### src/rtl/bram_stream_reader_pkg.sv
// bram_stream_reader_pkg: shared state encoding and buffer sizing for the BRAM stream reader
package bram_stream_reader_pkg;
  typedef enum logic [1:0] {IDLE, READ, DRAIN} state_t;
  localparam int BUF_DEPTH = 2;
endpackage

### src/rtl/bram_reader_skid_fifo.sv
// bram_reader_skid_fifo: 2-entry data+last buffer absorbing BRAM read latency under backpressure
// Ports: clock_i/reset_n_i clock and async active-low reset; flush_i empties the buffer;
// push_i/push_data_i/push_last_i write side; pop_i read side; data_o/last_o head entry;
// valid_o non-empty; count_o occupancy 0..2.
module bram_reader_skid_fifo
  import bram_stream_reader_pkg::*;
#(
  parameter int W = 64
) (
  input  logic         clock_i,
  input  logic         reset_n_i,
  input  logic         flush_i,
  input  logic         push_i,
  input  logic [W-1:0] push_data_i,
  input  logic         push_last_i,
  input  logic         pop_i,
  output logic [W-1:0] data_o,
  output logic         last_o,
  output logic         valid_o,
  output logic [1:0]   count_o
);
  logic [W-1:0] mem_d [BUF_DEPTH];
  logic         mem_l [BUF_DEPTH];
  logic         wr_ptr, rd_ptr;

  always_ff @(posedge clock_i or negedge reset_n_i) begin
    if (!reset_n_i) begin
      mem_d   <= '{default: '0};
      mem_l   <= '{default: 1'b0};
      wr_ptr  <= 1'b0;
      rd_ptr  <= 1'b0;
      count_o <= 2'd0;
    end else if (flush_i) begin
      wr_ptr  <= 1'b0;
      rd_ptr  <= 1'b0;
      count_o <= 2'd0;
    end else begin
      if (push_i) begin
        mem_d[wr_ptr] <= push_data_i;
        mem_l[wr_ptr] <= push_last_i;
        wr_ptr        <= ~wr_ptr;
      end
      if (pop_i) rd_ptr <= ~rd_ptr;
      count_o <= count_o + {1'b0, push_i} - {1'b0, pop_i};
    end
  end

  assign data_o  = mem_d[rd_ptr];
  assign last_o  = mem_l[rd_ptr];
  assign valid_o = count_o != 2'd0;
endmodule

### src/rtl/bram_stream_reader.sv
// bram_stream_reader: turns a (base, length) job into a valid/ready stream read from a 1-cycle-latency BRAM
// Ports: clock_i/reset_n_i clock and async active-low reset; start_i/base_addr_i/length_i job request;
// abort_i flushes the job; busy_o/done_o job status; bram_addr_o/bram_data_i BRAM read port;
// data_o/valid_o/ready_i/last_o output stream.
module bram_stream_reader
  import bram_stream_reader_pkg::*;
#(
  parameter int RAM_WIDTH = 64,
  parameter int RAM_DEPTH = 512,
  localparam int ADDR_W = $clog2(RAM_DEPTH)
) (
  input  logic                 clock_i,
  input  logic                 reset_n_i,
  input  logic                 start_i,
  input  logic                 abort_i,
  input  logic [ADDR_W-1:0]    base_addr_i,
  input  logic [ADDR_W:0]      length_i,
  output logic                 busy_o,
  output logic                 done_o,
  output logic [ADDR_W-1:0]    bram_addr_o,
  input  logic [RAM_WIDTH-1:0] bram_data_i,
  output logic [RAM_WIDTH-1:0] data_o,
  output logic                 valid_o,
  input  logic                 ready_i,
  output logic                 last_o
);
  localparam logic [ADDR_W:0]   ONE      = 1;
  localparam logic [ADDR_W-1:0] ADDR_MAX = ADDR_W'(RAM_DEPTH - 1);

  state_t          state;
  logic [ADDR_W:0] remaining;
  logic            inflight, inflight_last;
  logic [1:0]      count;
  logic            pop, issue;
  logic [ADDR_W-1:0] next_addr;

  assign pop       = valid_o & ready_i;
  // buffered + in flight - leaving must leave room for one more word
  assign issue     = (state == READ) && ({1'b0, count} + {2'b0, inflight} < 3'd2 + {2'b0, pop});
  assign next_addr = (bram_addr_o == ADDR_MAX) ? '0 : bram_addr_o + 1'b1;
  assign busy_o    = state != IDLE;

  bram_reader_skid_fifo #(.W(RAM_WIDTH)) u_fifo (
    .clock_i     (clock_i),
    .reset_n_i   (reset_n_i),
    .flush_i     (abort_i),
    .push_i      (inflight & ~abort_i),
    .push_data_i (bram_data_i),
    .push_last_i (inflight_last),
    .pop_i       (pop),
    .data_o      (data_o),
    .last_o      (last_o),
    .valid_o     (valid_o),
    .count_o     (count)
  );

  always_ff @(posedge clock_i or negedge reset_n_i) begin
    if (!reset_n_i) begin
      state         <= IDLE;
      remaining     <= '0;
      inflight      <= 1'b0;
      inflight_last <= 1'b0;
      done_o        <= 1'b0;
      bram_addr_o   <= '0;
    end else begin
      done_o        <= 1'b0;
      inflight      <= issue & ~abort_i;
      inflight_last <= issue && remaining == ONE;
      if (abort_i) state <= IDLE;
      else begin
        case (state)
          IDLE: if (start_i) begin
            bram_addr_o <= base_addr_i;
            remaining   <= length_i;
            if (length_i == '0) done_o <= 1'b1;
            else state <= READ;
          end
          READ: if (issue) begin
            bram_addr_o <= next_addr;
            remaining   <= remaining - ONE;
            if (remaining == ONE) state <= DRAIN;
          end
          DRAIN: if (pop && last_o) begin
            state  <= IDLE;
            done_o <= 1'b1;
          end
          default: state <= IDLE;
        endcase
      end
    end
  end
endmodule
### config.mk
export PLATFORM = asap7
export DESIGN_NAME = bram_stream_reader
export DESIGN_NICKNAME = d
export VERILOG_FILES = /design/src/rtl/bram_stream_reader_pkg.sv /design/src/rtl/bram_reader_skid_fifo.sv /design/src/rtl/bram_stream_reader.sv
export SDC_FILE = /design/constraint.sdc
export NUM_CORES = 1
export LEC_CHECK = 0
export BUFFER_PORTS_ARGS = -buffer_cell BUFx4_ASAP7_75t_R
export CELL_PAD_IN_SITES_DETAIL_PLACEMENT = 1
export CELL_PAD_IN_SITES_GLOBAL_PLACEMENT = 1
export CORE_MARGIN = 1
export CORE_UTILIZATION = 46
export CORNER = TC
export CTS_CLUSTER_DIAMETER = 5
export CTS_CLUSTER_SIZE = 14
export DETAILED_ROUTE_END_ITERATION = 7
export PLACE_DENSITY_LB_ADDON = 0.1
export SLEW_MARGIN = 10
export SYNTH_ARGS = -nofsm -noshare
export SYNTH_HDL_FRONTEND = slang
export SYNTH_HIERARCHICAL = 1
export SYNTH_MINIMUM_KEEP_SIZE = 0
export SYNTH_SLANG_ARGS = --single-unit
### constraint.sdc
# times in ps, capacitances in fF
create_clock -name clock_i -period 343 [get_ports clock_i]
set_input_delay 68.6 -clock clock_i [delete_from_list [all_inputs] [get_ports clock_i]]
set_output_delay 68.6 -clock clock_i [all_outputs]
set_load 1 [all_outputs]
==> impl_metrics.tcl, run 1 <==
set metrics [dict create \
    die_w_um 18.4 \
    cts_hold_buf 0 \
    final_area_um2 154 \
    hpwl_um 1800 \
    synthTopCellsByArea "DFFASRHQNx1 49%, AO21x2 9.0%, OA21x2 6.1%" \
    cts_made_buffers 17 \
    outcome "completed" \
    hold_path.class "primary input to register" \
    internal-power_uw 1740 \
    synth_area_um2 123 \
    ios 165 \
    routed_wl_um 2710 \
    htreeDepth 4 \
    ys_seq_elements 158 \
    hold_end "u_fifo/mem_d[105]$_DFFE_PN0P_" \
    core_area_um2 264 \
    skew_ps 7.73 \
    root_buffer "BUFx4" \
    finalHoldViolCount 0 \
    layout-drive-gt1-share_pct 43.1 \
    yosys_warnings 33 \
    synthAdderAreaFrac_pct 0 \
    wl_per_cell_um 2.09 \
    switching_power_uw 885 \
    cp_data_arrival_time_ps 273 \
    path_clk_slew_ps 20 \
    crit_type "register to output pin" \
    grt-ovfl-total 0 \
    synth_compound_area_share_pct 22.8 \
    maxSlewViolCount 0 \
    powerDensity_mw_per_mm2 17000 \
    gp_congestion 0.541 \
    clock.fmax_ghz 2.93 \
    avgSynthCellArea_um2 0.145 \
    hp-start "bram_data_i[41]" \
    first_pass_iters 4 \
    vdd_drop_max_mv 6.63 \
    critical_path.endpoint_type "output pin" \
    startpoint_type "register" \
    min_path_cells 2 \
    ys_types 33 \
    maxCapViolCount 0 \
    diodes 0 \
    grt_start_max_net_pins 55 \
    yosys.area_share.simple_pct 18.7 \
    yosys-top-cells-count "158 x DFFASRHQNx1, 109 x AO21x2, 97 x INVx1" \
    syn_inst 850 \
    setup_viol 0 \
    synth-xor-area-share_pct 0.521 \
    clockBufferDepth 2 \
    synth_most_common_cell "DFFASRHQNx1" \
    leakagePower_uw 0.120 \
    die_h_um 18.4 \
    final_nets 1253 \
    async_flop_share_pct 100 \
    worstReg2RegEnd "bram_addr_o[8]$_DFFE_PN0P_" \
    r2r.worst_path.cells 5 \
    rsz0062_at_grt "yes" \
    syn_to_final_growth_pct 25.1 \
    die_area_um2 337 \
    initial_core_util_pct 46.6 \
    crit_required_ps 274 \
    power_frac_comb_pct 50.8 \
    cts_sinks 158 \
    pwr-share-clk_pct 17.7 \
    max_slew.worst_pin.slew_ps 157 \
    swShare_pct 33.7 \
    p_seq_share_pct 31.5 \
    power_uw 2620 \
    synth_ff_type "DFFASRHQNx1" \
    dpl_cell_area_um2 146 \
    crit_fanout 18 \
    cts_tree "built" \
    insertion_delay_ps 87 \
    vias_per_cell 6.69 \
    fin_hold_ws_ps 9.70 \
    rrSetupSlack_ps 66 \
    r2r_start "bram_addr_o[0]$_DFFE_PN0P_" \
    io_buffers 164 \
    fin_crit_sh_pct 99.6 \
    synth_comb_area_leader "compound AO/OA/AOI/OAI gates" \
    grtUsageTotal_pct 9.81 \
    yosysTopAreaCellShare_pct 48.6 \
    grt_pass1_vias 8385 \
    grt_first_pass_wirelength_um 4310 \
    drc_errors 0 \
    period_needed_ps 342 \
    rows 60 \
    relSlewSlack_pct 51.1 \
    ys_seq_area_share_pct 48.6 \
    drt_iter0_drc 183 \
    utilization_pct 58.3 \
    via_count 8677 \
    yosys.area.top_type "DFFASRHQNx1" \
    ant_nets 0 \
]
[cells in the final DEF, fill, tap and decap left out, types with 17 or more instances in the layout]
cell type / n
AND2x2: 70
AO21x1: 51
AO21x2: 109
BUFx10: 17
BUFx4: 158
BUFx6f: 17
DFFASRHQNx1: 158
INVx1: 97
NAND2x1: 65
NOR2x1: 71
OA21x2: 73
TIEHIx1: 158
[state kept, by name, summed over array words and instances, names as in the netlist]
register and cells:
u_fifo/wr_ptr 1, inflight_last 1, bram_addr_o 9, remaining 10, u_fifo/rd_ptr 1, state 2, u_fifo/mem_l 2, done_o 1
u_fifo/mem_d 128, u_fifo/count_o 2, inflight 1
[logic make-up (layout without fill, tap and decap cells)]
logic type | after synthesis | in the layout
DFF | 158 | 158
buffers and inverters | 155 | 326
other | 2 | 158
AOI/OAI and AO/OA | 272 | 272
xor gates and xnor gates | 4 | 4
and+or+nand+nor | 259 | 259
[worst max-delay path by stage]
stage,start,end,cells past startpoint
floorplan,state[0]$_DFFE_PN0P_,remaining[8]$_DFFE_PN0P_,6
global placement,abort_i,remaining[8]$_DFFE_PN0P_,6
detailed placement,abort_i,remaining[8]$_DFFE_PN0P_,6
CTS,u_fifo/rd_ptr$_DFFE_PN0P_,data_o[45],5
global route,u_fifo/rd_ptr$_DFFE_PN0P_,data_o[21],5
finish,u_fifo/rd_ptr$_DFFE_PN0P_,data_o[62],5
[metal layers]
layer / part of all wire, % / vias to the layer above / track usage, % / wire (um)
M1: - / 3243 / - / -
M2: 41 / 4918 / 23.1 / 1110
M3: 49 / 414 / 19.9 / 1340
M4: 6.5 / 102 / 2.73 / 177
M5: 3.2 / 0 / 2.41 / 86
M6: 0 / 0 / 0 / 0
M7: 0 / - / 0 / 0
[power by group through the flow]
stage	Sequential [uW]	Combinational, uW	Clock [uW]
2_1_floorplan	809	818	0
3_3_place_gp	828	1230	0
3_5_place_dp	829	1240	0
4_1_cts	818	1300	467
5_1_grt	836	1400	485
6_report	826	1330	464
[final cells by class]
class	instances	area, um2
tap	120	3.50
tie	158	6.91
sequential	158	59.9
timing repair buffer	195	21.7
multi-input combinational	535	52.4
inverter	100	4.43
clock buffer	18	3.44
fill	1926	110
clock inverter	13	1.74
[worst max-delay path: stages, from the launching register on]
cell and delay, ps:
DFFASRHQNx1 65, BUFx6f 30, BUFx16f 27, NAND2x1 17, OA21x2 24, BUFx4 24
[per-stage QoR]
| stage | setup TNS (ps) | cells | setup WS [ps] |
|---|---|---|---|
| 2_1_floorplan | 0 | 1006 | 80.1 |
| 3_3_place_gp | 0 | 1258 | 49.5 |
| 3_5_place_dp | 0 | 1258 | 44.3 |
| 4_1_cts | 0 | 1295 | 0.106 |
| 5_1_grt | -429 | 1297 | -11.1 |
| 6_report | 0 | 1297 | 1.43 |
[timing repair]
item	in CTS	in global routing
gates resized for setup	21	30
gates cloned	4	1
setup endpoints to repair	65	65
pin swaps	0	9
hold endpoints to repair	0	0
setup buffers	2	1
No activity file was read; power rests on OpenSTA's default activity.
==> run 2: changes to the inputs <==
--- a/config.mk
+++ b/config.mk
@@ -15,6 +15,7 @@
 export CTS_CLUSTER_SIZE = 14
 export DETAILED_ROUTE_END_ITERATION = 7
 export PLACE_DENSITY_LB_ADDON = 0.1
+export RECOVER_POWER = 100
 export SLEW_MARGIN = 10
 export SYNTH_ARGS = -nofsm -noshare
 export SYNTH_HDL_FRONTEND = slang
==> run 2 against run 1 <==
Against the previous run: the flow now finishes with violations (negative setup slack); setup slack worse by 5.7 ps; critical path depth stayed put; clock skew is 0.58 ps lower; clock power hardly changed; flip-flop and latch count stayed put; critical endpoint is now data_o[17]; largest cell class unchanged.
==> impl_metrics.tcl, run 2 (synthesized netlist as in run 1, its figures left out) <==
set metrics [dict create \
    outcome "complete, but fails checks" \
    violations "negative setup slack" \
    drc_errors 0 \
    grt_pass1_vias 8385 \
    grt_use_m3_pct 19.9 \
    hold_path.class "primary input to register" \
    ios 165 \
    setup_viol 10 \
    top_usage_layer "M2" \
    routed_wl_um 2720 \
    diodes 0 \
    die_area_um2 337 \
    swShare_pct 33.8 \
    cts_tree "built" \
    htreeDepth 4 \
    grt_util_m2_pct 23.1 \
    leakagePower_uw 0.119 \
    fin_crit_sh_pct 101 \
    cp_data_arrival_time_ps 279 \
    cp_top_family "buffers and inverters" \
    crit_fanout 18 \
    die_h_um 18.4 \
    power_uw 2620 \
    crit_required_ps 274 \
    layout-drive-gt1-share_pct 43.0 \
    maxCapViolCount 0 \
    maxSlewViolCount 0 \
    clock.fmax_ghz 2.88 \
    first_pass_iters 4 \
    insertion_delay_ps 86 \
    grtUsageTotal_pct 9.81 \
    rsz0062_at_grt "yes" \
    relSlewSlack_pct 17.5 \
    gp_congestion 0.541 \
    p_seq_share_pct 31.5 \
    ant_nets 0 \
    grt_start_max_net_pins 55 \
    switching_power_uw 886 \
    grt-ovfl-total 0 \
    core_area_um2 264 \
    cts_sinks 158 \
    final_nets 1253 \
    fin_hold_ws_ps 9.77 \
    m4_usage_pct 2.73 \
    critical_path.endpoint_type "output pin" \
    io_buffers 164 \
    root_buffer "BUFx4" \
    die_w_um 18.4 \
    power_frac_comb_pct 50.8 \
    internal-power_uw 1740 \
    n_fill_cell 1933 \
    wl_per_cell_um 2.10 \
    period_needed_ps 347 \
    max_slew.worst_pin.slew_ps 264 \
    crit_type "register to output pin" \
    initial_core_util_pct 46.6 \
    hpwl_um 1800 \
    final_cell_mix "158 x DFFASRHQNx1, 158 x TIEHIx1, 157 x BUFx4" \
    cts_hold_buf 0 \
    crit_slowest_cell "DFFASRHQNx1" \
    via_count 8698 \
    dpl_cell_area_um2 146 \
    cts_made_buffers 17 \
    syn_to_final_growth_pct 24.8 \
    top_regs "u_fifo/mem_d: 128 flops, remaining: 10 flops, bram_addr_o: 9 flops" \
    setup_ws_ps -4.26 \
    pwr-share-clk_pct 17.7 \
    skew_ps 7.15 \
    rows 60 \
    finalHoldViolCount 0 \
    startpoint_type "register" \
    critPathMaxStageDelay_ps 65 \
    final_area_um2 154 \
    drt_iter0_drc 208 \
    grt_first_pass_wirelength_um 4310 \
    cp_num_buf_inv 3 \
    powerDensity_mw_per_mm2 17100 \
    regMostFlops "u_fifo/mem_d" \
    vdd_drop_max_mv 6.99 \
    clockBufferDepth 2 \
    largest_register_ffs 128 \
    path_cells "BUFx6f > BUFx16f > NAND2x1 > OA21x2 > BUFx4" \
    vias_per_cell 6.71 \
    path_clk_slew_ps 20 \
]
==> run 2: changes by cell type in the layout (fill, tap and decap cells not counted) <==
cell,delta
BUFx2,+7
BUFx3,-4
BUFx6f,-2
AND3x2,+1
AND3x4,-1
BUFx4,-1
INVx1,+1
INVx2,-1
==> run 2: area by class of cell <==
cell class	instances	area, um2	share of cell area, %
clock buffer	18	3.44	2.24
clock inverter	13	1.74	1.13
inverter	100	4.42	2.88
multi-input combinational	535	52.3	34.1
sequential	158	59.9	39.0
tap	120	3.50	2.28
tie	158	6.91	4.50
timing repair buffer	195	21.4	13.9
==> run 2: repair_timing <==
| item | CTS | global route |
|---|---|---|
| endpoints found under the hold margin | 0 | 0 |
| gates resized for setup | 21 | 30 |
| gates cloned | 4 | 1 |
| pin swaps | 0 | 9 |
| setup endpoints to repair | 65 | 65 |
| setup buffers | 2 | 1 |
==> run 2: worst paths after layout <==
check | slack [ps] | depth (start not counted) | end | start
min in group asynchronous | 36 | 1 | u_fifo/mem_d[63]$_DFFE_PN0P_ | reset_n_i
worst min-delay path | 10 | 2 | u_fifo/mem_d[105]$_DFFE_PN0P_ | bram_data_i[41]
worst max register to register | 37 | 5 | u_fifo/mem_d[87]$_DFFE_PN0P_ | inflight$_DFF_PN0_
worst max-delay path | -4 | 5 | data_o[17] | u_fifo/rd_ptr$_DFFE_PN0P_
max in group asynchronous | 143 | 2 | u_fifo/mem_d[39]$_DFFE_PN0P_ | reset_n_i
worst min register to register | 67 | 2 | u_fifo/mem_l[1]$_DFFE_PN0P_ | inflight_last$_DFF_PN0_
==> run 2: layer usage <==
metal  wire (um)  vias to the layer above
M5            87                        0
M3          1350                      434
M2          1100                     4919
M7             0                        -
M1             -                     3243
M6             0                        0
M4           187                      102
==> run 2: power groups by stage <==
stage	clock network, uW	logic [uW]	registers, uW
after detailed placement	0	1240	829
final	464	1330	826
after global placement	0	1230	828
after CTS	467	1300	818
after global routing	485	1400	836
after floorplan	0	818	809
==> run 2: through the flow <==
stage               util [%]  cells  setup TNS [ps]  worst slack, ps
finish                  58.2   1297           -26.4            -4.26
global route            58.2   1297            -429            -11.1
CTS                     57.7   1295               0            0.106
detailed placement      55.2   1258               0             44.3
global placement        55.2   1258               0             49.5
floorplan                  -   1006               0             80.1
==> run 2: worst reg2reg max path, stage delays in order (launching register included) <==
cell and delay [ps]:
DFFASRHQNx1 65, NOR2x1 35, AND3x2 91, BUFx6f 63
NOR2x1 17, AO21x2 26
==> run 3: changes to the inputs <==
--- a/config.mk
+++ b/config.mk
@@ -8,7 +8,7 @@
 export BUFFER_PORTS_ARGS = -buffer_cell BUFx4_ASAP7_75t_R
 export CELL_PAD_IN_SITES_DETAIL_PLACEMENT = 1
 export CELL_PAD_IN_SITES_GLOBAL_PLACEMENT = 1
-export CORE_MARGIN = 1
+export CORE_MARGIN = 1.2
 export CORE_UTILIZATION = 46
 export CORNER = TC
 export CTS_CLUSTER_DIAMETER = 5
==> run 3 against run 2 <==
Against the previous run: flip-flop and latch count stayed put; hold slack got worse by 0.30 ps; clock-buffer cell count rose by 2; non-clock buffer count grew 8; largest power group unchanged; maximum frequency down 0.78%; clock power grew 5.0%; setup slack got worse by 2.7 ps; design area is 3.0% higher; critical endpoint is now data_o[18]; total power rose by 8.3%; register-to-register slack worse by 32 ps; first-iteration DRC count shrank 4.3%; the flow still finishes with violations (negative setup slack).
==> impl_metrics.tcl, run 3 (synthesized netlist as in run 1, its figures left out) <==
set metrics [dict create \
    outcome "complete, but fails checks" \
    violations "negative setup slack" \
    p_seq_share_pct 29.9 \
    critical_path.endpoint_type "output pin" \
    diodes 0 \
    gp_congestion 0.549 \
    pwr-share-clk_pct 17.2 \
    max_slew.worst_pin.slew_ps 276 \
    grt_start_max_net_pins 55 \
    insertion_delay_ps 87 \
    r2r_start "inflight$_DFF_PN0_" \
    htreeDepth 4 \
    skew_ps 7.17 \
    final_nets 1261 \
    path_clk_slew_ps 19 \
    io_buffers 164 \
    rows 60 \
    r2r.worst_path.cells 5 \
    switching_power_uw 969 \
    leakagePower_uw 0.126 \
    drt_iter0_drc 199 \
    root_buffer "BUFx4" \
    die_w_um 18.8 \
    via_count 8701 \
    dpl_cell_area_um2 146 \
    grtUsageTotal_pct 9.50 \
    grt_pass1_vias 8558 \
    final_cells 1306 \
    maxSlewViolCount 0 \
    power_frac_comb_pct 53.0 \
    initial_core_util_pct 46.6 \
    vias_per_cell 6.66 \
    rrSetupSlack_ps 5 \
    dp_cells 1259 \
    cts_made_buffers 17 \
    top_regs "u_fifo/mem_d: 128 flops, remaining: 10 flops, bram_addr_o: 9 flops" \
    path_cells "BUFx6f > BUFx12f > NAND2x1 > OA21x2 > BUFx4" \
    layout-drive-gt1-share_pct 46.6 \
    wl_per_cell_um 2.15 \
    min_path_cells 2 \
    crit_slowest_cell "DFFASRHQNx1" \
    die_area_um2 352 \
    syn_to_final_growth_pct 28.6 \
    period_needed_ps 350 \
    fin_crit_sh_pct 102 \
    internal-power_uw 1870 \
    crit_required_ps 274 \
    drc_errors 0 \
    regMostFlops "u_fifo/mem_d" \
    n_fill_cell 1910 \
    rsz0062_at_grt "yes" \
    cts_sinks 158 \
    startpoint_type "register" \
    cp-startpoint "u_fifo/rd_ptr$_DFFE_PN0P_" \
    clockBufferDepth 2 \
    cts_tree "built" \
    swShare_pct 34.1 \
    utilization_pct 59.9 \
    hold_end "u_fifo/mem_d[105]$_DFFE_PN0P_" \
    die_h_um 18.8 \
    critPathMaxStageDelay_ps 68 \
    crit_fanout 9 \
    hpwl_um 1830 \
    grt_first_pass_wirelength_um 4290 \
    setup_ws_ps -6.98 \
    hold_path.class "primary input to register" \
    largest_register_ffs 128 \
    grt-ovfl-total 0 \
    final_area_um2 158 \
    crit_type "register to output pin" \
    first_pass_iters 4 \
    core_area_um2 264 \
    cp_data_arrival_time_ps 281 \
    vdd_drop_max_mv 8.25 \
    power_uw 2840 \
    hp-start "bram_data_i[41]" \
    relSlewSlack_pct 13.9 \
    setup_viol 57 \
    worstReg2RegEnd "u_fifo/mem_d[80]$_DFFE_PN0P_" \
    finalHoldViolCount 0 \
    maxCapViolCount 0 \
    final_cell_mix "158 x DFFASRHQNx1, 158 x TIEHIx1, 133 x BUFx4" \
    clock.fmax_ghz 2.86 \
    ios 165 \
    powerDensity_mw_per_mm2 17900 \
    ant_nets 0 \
    routed_wl_um 2800 \
]
-- run 3: changes by cell type in the layout (fill, tap and decap cells not counted), sizes merged --
cell | before | now
BUF | 213 | 223
CKINVDC | 2 | 1
-- run 3: routing by layer --
metal | track usage [%] | routed length, um | vias to the layer above
M7 | 0 | 0 | -
M6 | 0 | 0 | 0
M5 | 2.64 | 108 | 0
M4 | 3.05 | 211 | 105
M3 | 19.4 | 1390 | 440
M2 | 21.4 | 1090 | 4896
M1 | - | - | 3260
-- run 3: worst max-delay path, delay by kind of cell (launching register included) --
kind	cells	cell delay, ps
buffers and inverters	3	87
flip-flops	1	68
AO/OA/AOI/OAI	1	23
AND/OR/NAND/NOR	1	14
-- run 3: area by class of cell --
| cell class | count | area (um2) | share of cell area [%] |
|---|---|---|---|
| inverter | 100 | 4.40 | 2.78 |
| sequential | 158 | 59.9 | 37.8 |
| timing repair buffer | 203 | 23.7 | 15.0 |
| clock buffer | 20 | 3.82 | 2.41 |
| clock inverter | 12 | 1.47 | 0.930 |
| multi-input combinational | 535 | 54.6 | 34.5 |
| tap | 120 | 3.50 | 2.21 |
| tie | 158 | 6.91 | 4.37 |
-- run 3: worst max-delay path by stage --
| stage | to | depth (start not counted) |
|---|---|---|
| floorplan | remaining[8]$_DFFE_PN0P_ | 6 |
| global placement | u_fifo/mem_d[38]$_DFFE_PN0P_ | 6 |
| detailed placement | u_fifo/mem_d[42]$_DFFE_PN0P_ | 6 |
| CTS | data_o[28] | 5 |
| global route | data_o[34] | 4 |
| finish | data_o[18] | 5 |
-- run 3: power groups by stage --
stage / logic [uW] / registers [uW] / clock network, uW
floorplan: 818 / 809 / 0
global placement: 1240 / 823 / 0
detailed placement: 1240 / 825 / 0
CTS: 1330 / 827 / 490
global route: 1580 / 859 / 506
finish: 1500 / 848 / 487
-- run 3: metrics by stage --
stage	setup slack (ps)	hold slack, ps	setup TNS, ps
after CTS	-5.13	6.00	-144
after detailed placement	40.3	69.3	0
after global routing	-18.5	3.87	-1199
after global placement	43.1	69.6	0
after floorplan	80.1	47.4	0
final	-6.98	9.47	-168
-- run 3: timing repair --
item,4_1_cts,5_1_grt
cloned,4,8
pin swaps,18,28
resized for setup,38,114
hold buffers,1,0
hold endpoints to repair,1,0
setup endpoints to repair,65,65
setup buffers,2,0
